==> src/rtl/sram_arb2.sv <==
// Two-client round-robin arbiter in front of the SRAM core issue port; a tag FIFO steers read data back to its issuer.
// Optional define SRAM_ARB_LOCK_EN adds m0_lock/m1_lock so one client can hold the port across several issues.
module sram_arb2 #(
  parameter int TAG_DEPTH = 4,
  parameter int AW        = 18,
  parameter int DW        = 16
) (
  input  logic            clk,
  input  logic            reset,
  input  logic            m0_req,
  output logic            m0_ready,
  input  logic            m0_rd,
  input  logic [AW-1:0]   m0_addr,
  input  logic [DW/8-1:0] m0_be,
  input  logic [DW-1:0]   m0_wr_data,
  output logic            m0_rd_data_vld,
  output logic [DW-1:0]   m0_rd_data,
  input  logic            m1_req,
  output logic            m1_ready,
  input  logic            m1_rd,
  input  logic [AW-1:0]   m1_addr,
  input  logic [DW/8-1:0] m1_be,
  input  logic [DW-1:0]   m1_wr_data,
  output logic            m1_rd_data_vld,
  output logic [DW-1:0]   m1_rd_data,
`ifdef SRAM_ARB_LOCK_EN
  input  logic            m0_lock,
  input  logic            m1_lock,
`endif
  output logic            sram_req,
  input  logic            sram_ready,
  output logic            sram_rd,
  output logic [AW-1:0]   sram_addr,
  output logic [DW/8-1:0] sram_be,
  output logic [DW-1:0]   sram_wr_data,
  input  logic            sram_rd_data_vld,
  input  logic [DW-1:0]   sram_rd_data,
  output logic            tag_err
);

  localparam int PW = $clog2(TAG_DEPTH);
  localparam int CW = PW + 1;
  localparam logic [CW-1:0] FULL_CNT = CW'(TAG_DEPTH);
  localparam logic [CW-1:0] CNT_ONE  = CW'(1);
  localparam logic [PW-1:0] PTR_ONE  = PW'(1);

  logic                 prio_q, prio_d;
  logic [PW-1:0]        wr_ptr_q, wr_ptr_d, rd_ptr_q, rd_ptr_d;
  logic [CW-1:0]        count_q, count_d;
  logic [TAG_DEPTH-1:0] tag_q, tag_d;
  logic                 tag_err_q, tag_err_d;
  logic                 lock_valid_q, lock_valid_d;
  logic                 lock_id_q, lock_id_d;

  logic tag_full, fifo_nonempty, head;
  logic allow0, allow1, elig0, elig1;
  logic gnt_vld, gnt_id, issue, push, pop, gnt_lock;

  // Eligibility, grant selection and request mux toward the core
  always_comb begin
    tag_full      = (count_q == FULL_CNT);
    fifo_nonempty = (count_q != {CW{1'b0}});
    head          = tag_q[rd_ptr_q];
    allow0        = 1'b1;
    allow1        = 1'b1;
    gnt_lock      = 1'b0;
`ifdef SRAM_ARB_LOCK_EN
    if (lock_valid_q) begin
      allow0 = !lock_id_q;
      allow1 = lock_id_q;
    end else begin
      allow0 = 1'b1;
      allow1 = 1'b1;
    end
`endif
    elig0 = allow0 && m0_req && !(m0_rd && tag_full);
    elig1 = allow1 && m1_req && !(m1_rd && tag_full);
    if (elig0 && elig1) begin
      gnt_id = prio_q;
    end else if (elig1) begin
      gnt_id = 1'b1;
    end else begin
      gnt_id = 1'b0;
    end
    gnt_vld = elig0 || elig1;
`ifdef SRAM_ARB_LOCK_EN
    gnt_lock = gnt_id ? m1_lock : m0_lock;
`endif
    sram_req     = gnt_vld;
    sram_rd      = gnt_id ? m1_rd      : m0_rd;
    sram_addr    = gnt_id ? m1_addr    : m0_addr;
    sram_be      = gnt_id ? m1_be      : m0_be;
    sram_wr_data = gnt_id ? m1_wr_data : m0_wr_data;
    issue        = gnt_vld && sram_ready;
    m0_ready     = gnt_vld && !gnt_id && sram_ready;
    m1_ready     = gnt_vld &&  gnt_id && sram_ready;
    push         = issue && sram_rd;
    pop          = sram_rd_data_vld && fifo_nonempty;
    m0_rd_data_vld = pop && !head;
    m1_rd_data_vld = pop &&  head;
    m0_rd_data     = sram_rd_data;
    m1_rd_data     = sram_rd_data;
    tag_err        = tag_err_q;
  end

  // Next-state for priority, lock, tag FIFO and the sticky error
  always_comb begin
    prio_d       = prio_q;
    lock_valid_d = lock_valid_q;
    lock_id_d    = lock_id_q;
    wr_ptr_d     = wr_ptr_q;
    rd_ptr_d     = rd_ptr_q;
    count_d      = count_q;
    tag_d        = tag_q;
    tag_err_d    = tag_err_q || (sram_rd_data_vld && !fifo_nonempty);
    // A held lock freezes round-robin so the other client resumes from its old turn
    if (issue && !lock_valid_q) begin
      prio_d = ~gnt_id;
    end else begin
      prio_d = prio_q;
    end
    if (issue && gnt_lock) begin
      lock_valid_d = 1'b1;
      lock_id_d    = gnt_id;
    end else if (issue && lock_valid_q && (gnt_id == lock_id_q)) begin
      lock_valid_d = 1'b0;
    end else begin
      lock_valid_d = lock_valid_q;
    end
    if (push) begin
      tag_d[wr_ptr_q] = gnt_id;
      wr_ptr_d        = wr_ptr_q + PTR_ONE;
    end else begin
      wr_ptr_d = wr_ptr_q;
    end
    if (pop) begin
      rd_ptr_d = rd_ptr_q + PTR_ONE;
    end else begin
      rd_ptr_d = rd_ptr_q;
    end
    case ({push, pop})
      2'b10:   count_d = count_q + CNT_ONE;
      2'b01:   count_d = count_q - CNT_ONE;
      default: count_d = count_q;
    endcase
  end

  // State registers
  always_ff @(posedge clk or posedge reset) begin
    if (reset) begin
      prio_q       <= 1'b0;
      lock_valid_q <= 1'b0;
      lock_id_q    <= 1'b0;
      wr_ptr_q     <= {PW{1'b0}};
      rd_ptr_q     <= {PW{1'b0}};
      count_q      <= {CW{1'b0}};
      tag_q        <= {TAG_DEPTH{1'b0}};
      tag_err_q    <= 1'b0;
    end else begin
      prio_q       <= prio_d;
      lock_valid_q <= lock_valid_d;
      lock_id_q    <= lock_id_d;
      wr_ptr_q     <= wr_ptr_d;
      rd_ptr_q     <= rd_ptr_d;
      count_q      <= count_d;
      tag_q        <= tag_d;
      tag_err_q    <= tag_err_d;
    end
  end

endmodule

==> config.mk <==
export PLATFORM = ihp-sg13g2
export DESIGN_NAME = sram_arb2
export DESIGN_NICKNAME = d
export VERILOG_FILES = /design/src/rtl/sram_arb2.sv
export SDC_FILE = /design/constraint.sdc
export NUM_CORES = 1
export LEC_CHECK = 0
export BUFFER_PORTS_ARGS = -buffer_cell sg13g2_buf_2
export CORE_MARGIN = 24
export CORE_UTILIZATION = 41
export CTS_BUF_LIST = sg13g2_buf_16
export DETAILED_ROUTE_END_ITERATION = 12
export MAX_ROUTING_LAYER = Metal4
export PLACE_DENSITY = 0.89
export SYNTH_ARGS = -nofsm -noshare
export SYNTH_HDL_FRONTEND = slang
export SYNTH_SLANG_ARGS = --single-unit
==> constraint.sdc <==
create_clock -name clk -period 3.6 [get_ports clk]
set_clock_uncertainty 0.2 [all_clocks]
set_input_delay 0.18 -clock clk [delete_from_list [all_inputs] [get_ports clk]]
set_output_delay 0.18 -clock clk [all_outputs]
set_load 0.02 [all_outputs]
==> impl_metrics.py, run 1 <==
metrics = {
    "place": {
        "dp_worst_setup_slack_ns": 1.76,
        "dpl.cell_count": 254,
        "place_hpwl_mm": 7.18,
        "port_buffers": 122,
        "gp_congestion": 0.852,
    },
    "setup_path": {
        "cp_slowest_cell": "dfrbpq_1",
        "timing.rr.start": "prio_q",
        "path_buf_inv": 3,
        "r2r-end": "count_q[0]",
        "crit_path_max_fanout": 8,
        "crit_chain": "nor2_2 -> nand3_1 -> nor2b_1 -> nor2_2 -> buf_1 -> buf_1 -> mux2_1 -> buf_2",
        "critPathTopFamily": "buffers and inverters",
        "crit_path_end_kind": "output port",
        "reg2reg_setup_slack_ns": 2.20,
        "criticalPathCategory": "flop to output port",
        "arrival_ns": 1.58,
        "critPathLaunchType": "flop",
        "slowest_delay_ns": 0.23,
        "rr_worst_depth": 5,
        "required_ns": 3.22,
    },
    "clocking": {
        "postCtsSetupBuffers": 0,
        "ctsHoldBuffers": 0,
        "clockRootBuffer": "buf_16",
        "cts_tree": "built",
        "clkLatencyLatePin_ns": 0.12,
        "clkSlewWorstSetupHoldPaths_ns": 0.02,
        "clock_path_buffers": 2,
        "cts_resized": 0,
        "numCtsBuffers": 3,
        "cts_sinks": 13,
        "cts_htree_levels": 1,
    },
    "synth": {
        "ys_warn_count": 1,
        "synth_area_um2": 2480,
        "synth-seq-area-share": 0.257,
        "syn-num-nets": 257,
        "synthCells": 161,
        "synth_cell_types": 30,
        "syn_avg_cell_area_um2": 15.4,
        "ys_ff_latch": 13,
    },
    "route": {
        "wl_metal3_mm": 3.98,
        "post_drt_wl_per_cell_um": 30.7,
        "drc": 0,
        "firstDrtPassIters": 4,
        "wirelength_mm": 7.91,
        "via_per_inst": 5.35,
        "wirelength_metal2_mm": 3.86,
        "vias": 1381,
        "wl_metal4_um": 69,
        "top_layer_used": "Metal4",
        "postRouteAntennaNets": 0,
        "drtIter0Drc": 80,
    },
    "sta": {
        "setup_violations": 0,
        "min_period_ns": 1.96,
        "tightest_slew_ns": 0.299,
        "hold_violations": 0,
        "timing.final.crit_share": 0.544,
        "tns_ns": 0,
        "max_freq_mhz": 511,
        "relSlewSlack": 0.881,
        "drv_fanout": 0,
        "slew_viol_final": 0,
        "fin_ws_ns": 1.64,
        "grt_setup_unrepaired": "false",
    },
    "global_routing": {
        "antenna_found_initial": 0,
        "gr-total-overflow": 0,
        "grt_usage": 0.0903,
        "grt_first_pass_wirelength_mm": 11.1,
        "grt_max_degree": 9,
        "grt_pass1_vias": 1441,
    },
    "die": {
        "io_pins": 171,
        "rows": 19,
        "tap-cell-count": 0,
        "start_util": 0.447,
        "dieWidth_um": 126,
        "design.core.area_um2": 5550,
        "dieArea_um2": 15800,
        "die_h_um": 126,
    },
    "power_and_ir_drop": {
        "p_per_area_nw_per_um2": 212,
        "ir_drop_mv": 4.41,
        "p_leak_uw": 0.163,
        "total_power_uw": 719,
    },
    "final_layout": {
        "multiInputGateArea_um2": 1410,
        "stdcell_count": 258,
        "fin_util": 0.612,
        "fill_cells": 295,
        "diodes": 0,
        "drive_gt1_frac": 0.512,
        "layout.nets": 355,
        "regArea_um2": 637,
        "syn_to_final_growth_pct": 37.0,
    },
    "min_path": {
        "holdCritStartpoint": "m0_req",
        "whs_endpoint": "prio_q",
        "hold_path_class": "primary input to flop",
        "min_path_cells": 3,
    },
    "run": {
        "drv_cap": 0,
    },
    "outcome": {
        "outcome": "completed",
    },
}
## cell usage after synthesis (all sizes together)
library cell  count  area share
inv               5       0.011
nand2b            4       0.017
nand3b            3       0.015
a21o              1      0.0051
buf              39        0.16
and4              2       0.012
nor4              3       0.013
mux4              1       0.015
nor2b             5       0.018
dfrbpq           13        0.26
and2              5       0.018
xor2              1      0.0059
a21oi             3       0.011
xnor2             3       0.018
o21ai             7       0.026
nand2             8       0.025
mux2             41        0.30
or4               1      0.0059
nand3             4       0.015
nor2              4       0.015
a22oi             2      0.0088
nor3              6       0.025
## worst max-delay path by stage
stage / start / endpoint / slack, ns / depth (start not counted)
floorplan: count_q[0] / sram_addr[0] / 2.16 / 7
finish: count_q[1] / sram_addr[3] / 1.64 / 8
detailed placement: count_q[1] / sram_addr[3] / 1.76 / 8
CTS: count_q[1] / sram_addr[3] / 1.63 / 8
global route: count_q[1] / sram_addr[3] / 1.48 / 8
global placement: count_q[1] / sram_wr_data[1] / 1.81 / 8
## routing by layer
layer,vias to the layer above,track usage
Metal1,735,-
Metal2,631,0.152
Metal3,15,0.110
Metal4,0,0.00177
Metal5,-,-
## report_power, final
group | switching [uW] | internal, uW
clock | 41.5 | 122
sequential | 31.8 | 269
combinational | 111 | 143
## worst min-delay path: cells and delay by family
kind | cells | cell delay, ns
compound gates | 1 | 0.05
buf+inv | 1 | 0.07
simple gates | 1 | 0.04
## state kept, by name (all words and copies together) (netlist names)
signal,cells
count_q,3
tag_err,1
rd_ptr_q,2
tag_q,4
prio_q,1
wr_ptr_q,2
## cell families (layout without fill, tap and decap cells)
family,count (synthesis),in the layout,synth area share
AO/OA/AOI/OAI,13,13,0.0505
XOR/XNOR,4,4,0.0234
buffers and inverters,44,141,0.174
flip-flops,13,13,0.257
multiplexers,42,42,0.316
AND/OR/NAND/NOR,45,45,0.179
## stage by stage
step                      hold WS, ns  area [um2]
after detailed placement       0.0789        3260
final                          0.0653        3400
after CTS                      0.0630        3400
after global placement         0.0732        3260
after floorplan                0.0678        2480
after global routing           0.0744        3400
## layout by cell type, fill, tap and decap left out, types with 4 or more instances in the layout
cell      count
mux2_1       40
buf_1        10
inv_1         6
nand2_1       7
and2_1        5
nor2b_1       5
o21ai_1       7
dfrbpq_1     13
buf_2       122
nor3_1        5
nand3_1       4
## cell type report
cell class / count / area share
multi-input cells: 104 / 0.416
repair buffers: 132 / 0.347
flip-flops and latches: 13 / 0.187
clock buffers: 3 / 0.0401
inverters: 5 / 0.00801
clock inverters: 1 / 0.00160
No activity file was read; power rests on OpenSTA's default activity.
==> run 2: changes to the inputs <==
- CORE_UTILIZATION: 41 -> 34
- PLACE_DENSITY: 0.89 -> 0.78
- clock period: 3.6 -> 1.6 ns (I/O delays scaled with it)
==> impl_metrics.py, run 2 (synthesis gave the netlist of run 1 again) <==
metrics = {
    "clocking": {
        "clkSlewWorstSetupHoldPaths_ns": 0.02,
        "cts_tree": "built",
        "numCtsBuffers": 3,
        "clkLatencyLatePin_ns": 0.12,
        "clock_path_buffers": 2,
        "cts_htree_levels": 1,
        "clockRootBuffer": "buf_16",
        "cts_sinks": 13,
    },
    "sta": {
        "max_freq_mhz": 662,
        "tightest_slew_ns": 0.283,
        "fin_ws_ns": 0.0893,
        "slew_viol_final": 0,
        "grt_setup_unrepaired": "false",
        "drv_fanout": 0,
        "timing.final.crit_share": 0.944,
        "min_period_ns": 1.51,
        "tns_ns": 0,
        "setup_violations": 0,
        "whs_ns": 0.0619,
        "relSlewSlack": 0.887,
        "hold_violations": 0,
    },
    "final_layout": {
        "multiInputGateArea_um2": 1420,
        "final_cell_mix": "123 x buf_2, 39 x mux2_1, 18 x dlygate4sd3_1, 12 x dfrbpq_1",
        "fill_cells": 360,
        "largest_register_ffs": 4,
        "regArea_um2": 639,
        "top_regs": "tag_q (4), count_q (3)",
        "layout.nets": 376,
        "final_common_cell": "buf_2",
        "top_register": "tag_q",
        "diodes": 0,
        "drive_gt1_frac": 0.505,
        "syn_to_final_growth_pct": 53.4,
        "fin_util": 0.564,
    },
    "setup_path": {
        "criticalPathCategory": "flop to output port",
        "crit_path_max_fanout": 8,
        "cp_slowest_cell": "dfrbpq_2",
        "slowest_delay_ns": 0.21,
        "required_ns": 1.32,
        "cp_common_cell": "buf_8",
        "reg2reg_setup_slack_ns": 0.26,
        "crit_chain": "nor2_2 -> nand3_1 -> nor2b_2 -> nor2_2 -> buf_8 -> buf_8 -> mux2_2 -> buf_8",
        "critPathLaunchType": "flop",
        "rr_worst_depth": 5,
        "arrival_ns": 1.23,
        "crit_path_end_kind": "output port",
    },
    "route": {
        "wirelength_mm": 9.31,
        "drc": 0,
        "drtIter0Drc": 46,
        "vias": 1425,
        "post_drt_wl_per_cell_um": 33.4,
        "postRouteAntennaNets": 0,
        "via_per_inst": 5.11,
        "firstDrtPassIters": 4,
    },
    "global_routing": {
        "grt_pass1_vias": 1462,
        "grt_usage": 0.0921,
        "grt_first_pass_wirelength_mm": 12.4,
        "antenna_found_initial": 0,
        "grt_max_degree": 9,
        "gr-total-overflow": 0,
    },
    "die": {
        "die_h_um": 133,
        "rows": 21,
        "design.core.area_um2": 6740,
        "io_pins": 171,
        "dieArea_um2": 17800,
        "dieWidth_um": 133,
        "start_util": 0.368,
        "tap-cell-count": 0,
    },
    "place": {
        "place_hpwl_mm": 7.01,
        "port_buffers": 122,
        "gp_congestion": 0.815,
        "dp_worst_setup_slack_ns": 0.101,
    },
    "run": {
        "drv_cap": 0,
    },
    "power_and_ir_drop": {
        "p_per_area_nw_per_um2": 446,
        "ir_drop_mv": 9.46,
        "p_leak_uw": 0.222,
    },
    "min_path": {
        "min_path_cells": 4,
        "hold_path_class": "primary input to flop",
    },
    "outcome": {
        "outcome": "completed",
    },
}
run 2: cell types whose count changed in the layout (fill, tap and decap cells not counted), sizes merged:
cell	change
dlygate4sd3	+18
buf	+3
run 2: path summary, 6_finish.rpt:
kind / from / endpoint
max: count_q[1] / sram_addr[9]
max reg2reg: prio_q / count_q[0]
min in group asynchronous: reset / count_q[1]
min: m1_req / prio_q
min reg2reg: tag_err / tag_err
max in group asynchronous: reset / prio_q
run 2: area by class of cell:
cell class / instances / area share
repair buffers: 153 / 0.415
multi-input cells: 104 / 0.373
flip-flops and latches: 13 / 0.168
clock buffers: 3 / 0.0358
inverters: 5 / 0.00716
clock inverters: 1 / 0.00143
run 2: timing repair:
item / 4_1_cts / 5_1_grt
endpoints found under the setup margin: 8 / 33
resized for setup: 1 / 7
pin swaps: 0 / 2
cloned: 0 / 0
hold buffers: 18 / 0
setup buffers: 0 / 3
hold endpoints to repair: 33 / 0
run 2: metrics by stage:
stage	total power [uW]	cells	cell area, um2
after CTS	1680	276	3730
after floorplan	1140	161	2480
after detailed placement	1260	254	3290
final	1700	279	3800
after global routing	1770	279	3800
after global placement	1250	254	3290
run 2: worst max-delay path: cells and delay by family (launching register included):
kind,cells,cell delay (ns)
buf+inv,3,0.28
flops,1,0.21
mux,1,0.19
simple gates,4,0.42
run 2: where the power goes:
part / switching [uW] / internal, uW
Combinational: 284 / 368
Sequential: 72.2 / 607
Clock: 89.4 / 275
Total: 445 / 1250
run 2: metal layers:
layer / wire length (um) / track usage / vias up
Metal5: 0 / - / -
Metal3: 4630 / 0.116 / 20
Metal2: 4550 / 0.153 / 629
Metal4: 129 / 0.000780 / 0
Metal1: - / - / 776
==> run 3: changes to the inputs <==
- ABC_CLOCK_PERIOD_IN_PS: default -> 1600
- PLACE_DENSITY: 0.78 -> 0.79
==> impl_metrics.py, run 3 (synthesis gave the netlist of run 1 again) <==
metrics = {
    "sta": {
        "setup_violations": 0,
        "max_freq_mhz": 652,
        "tightest_slew_ns": 0.290,
        "slew_viol_final": 0,
        "relSlewSlack": 0.884,
        "grt_setup_unrepaired": "true",
        "min_period_ns": 1.53,
        "timing.final.crit_share": 0.958,
        "drv_fanout": 0,
        "hold_violations": 0,
        "tns_ns": 0,
    },
    "clocking": {
        "clock_path_buffers": 2,
        "clkLatencyLatePin_ns": 0.12,
        "clkSlewWorstSetupHoldPaths_ns": 0.02,
        "cts_sinks": 13,
        "numCtsBuffers": 3,
        "cts_htree_levels": 1,
        "clockRootBuffer": "buf_16",
        "cts_tree": "built",
    },
    "power_and_ir_drop": {
        "share_comb_of_total_power": 0.389,
        "p_sw_frac": 0.265,
        "p_per_area_nw_per_um2": 444,
        "power_frac_seq": 0.395,
        "p_int_uw": 1260,
        "clkPwrFrac": 0.216,
        "ir_drop_mv": 5.65,
        "p_leak_uw": 0.219,
        "switchingPower_uw": 454,
    },
    "final_layout": {
        "top_register": "tag_q",
        "layout.nets": 380,
        "diodes": 0,
        "multiInputGateArea_um2": 1420,
        "final_cell_area_um2": 3860,
        "syn_to_final_growth_pct": 55.8,
        "final_common_cell": "buf_2",
        "drive_gt1_frac": 0.498,
        "regArea_um2": 639,
        "final_cell_mix": "122 x buf_2, 40 x mux2_1, 18 x dlygate4sd3_1, 12 x dfrbpq_1, 10 x buf_1",
        "fill_cells": 357,
        "top_regs": "tag_q (4), count_q (3)",
        "largest_register_ffs": 4,
    },
    "place": {
        "placed_cell_area_um2": 3280,
        "place_hpwl_mm": 7.06,
        "port_buffers": 122,
        "gp_congestion": 0.827,
    },
    "global_routing": {
        "grt_usage": 0.0919,
        "grt.metal4_usage": 0.000520,
        "grtUsagemetal2": 0.153,
        "grt_max_degree": 9,
        "gr-total-overflow": 0,
        "antenna_found_initial": 0,
        "grt_busiest_layer": "Metal2",
        "grt_pass1_vias": 1527,
        "grt_first_pass_wirelength_mm": 12.3,
        "use_metal3": 0.115,
    },
    "setup_path": {
        "required_ns": 1.32,
        "arrival_ns": 1.25,
        "criticalPathCategory": "flop to output port",
        "cp_slowest_cell": "mux2_1",
        "timing.rr.start": "prio_q",
        "rr_worst_depth": 5,
        "crit_path_max_fanout": 8,
        "critPathTopFamily": "simple AND/OR/NAND/NOR gates",
        "crit_chain": "nor2_2 -> nand3_1 -> nor2b_2 -> nor2_2 -> buf_2 -> mux2_1 -> buf_2",
        "path_buf_inv": 2,
        "crit_path_end_kind": "output port",
        "critPathLaunchType": "flop",
        "reg2reg_setup_slack_ns": 0.27,
        "slowest_delay_ns": 0.19,
        "r2r-end": "count_q[0]",
    },
    "route": {
        "postRouteAntennaNets": 0,
        "drc": 0,
        "via_per_inst": 5.19,
        "post_drt_wl_per_cell_um": 33.7,
        "vias": 1468,
        "wirelength_mm": 9.55,
        "drtIter0Drc": 44,
        "firstDrtPassIters": 4,
    },
    "die": {
        "start_util": 0.368,
        "tap-cell-count": 0,
        "die_h_um": 133,
        "dieWidth_um": 133,
        "dieArea_um2": 17800,
        "rows": 21,
        "io_pins": 171,
        "design.core.area_um2": 6740,
    },
    "min_path": {
        "min_path_cells": 3,
        "hold_path_class": "primary input to flop",
        "whs_endpoint": "count_q[0]",
        "holdCritStartpoint": "sram_rd_data_vld",
    },
    "run": {
        "drv_cap": 0,
    },
    "outcome": {
        "outcome": "completed",
    },
}
## run 3: worst register-to-register path: stages, from the launching register on
cell,delay (ns)
dfrbpq_1,0.19
nand2b_2,0.14
a22oi_1,0.25
nor2_1,0.16
and4_1,0.14
nor4_1,0.11
## run 3: worst max path at each step
stage | from | end | slack, ns | cells past startpoint
final | count_q[1] | sram_addr[8] | 0.07 | 7
after floorplan | count_q[0] | sram_addr[0] | 0.26 | 7
after CTS | count_q[0] | sram_wr_data[12] | -0.01 | 8
after global routing | count_q[1] | sram_wr_data[9] | -0.04 | 7
after global placement | count_q[0] | sram_wr_data[12] | 0.17 | 8
after detailed placement | count_q[0] | sram_wr_data[12] | 0.13 | 8
## run 3: per-stage QoR
| step | std cells | util | total power (uW) | hold WS (ns) | setup WS, ns |
|---|---|---|---|---|---|
| floorplan | 161 | - | 1140 | -0.0117 | 0.257 |
| global placement | 256 | 0.486 | 1240 | -0.0399 | 0.173 |
| detailed placement | 256 | 0.486 | 1260 | -0.0399 | 0.131 |
| CTS | 278 | 0.551 | 1690 | 0.0246 | -0.0149 |
| global route | 283 | 0.573 | 1800 | 0.0456 | -0.0373 |
| finish | 283 | 0.573 | 1710 | 0.0348 | 0.0671 |
## run 3: layout make-up
cell class,count,area share
clock buffer,3,0.0352
clock inverter,1,0.00141
inverter,5,0.00705
multi-input combinational,104,0.367
sequential,13,0.165
timing repair buffer,157,0.424
## run 3: power by group through the flow
stage	registers, uW	logic (uW)	clock network, uW
after CTS	676	634	375
after floorplan	661	478	0
after global routing	689	719	391
after detailed placement	679	576	0
after global placement	673	568	0
final	677	667	369
## run 3: what timing repair did
item / in CTS / in global routing
endpoints found under the setup margin: 10 / 29
setup buffers: 0 / 5
resized for setup: 0 / 15
hold buffers: 18 / 0
endpoints found under the hold margin: 33 / 0
pin swaps: 0 / 3
## run 3: per-layer routing
metal   vias to the layer above  wire, um
Metal1                      787         -
Metal2                      662      4690
Metal3                       19      4780
Metal4                        0        77
Metal5                        -         0
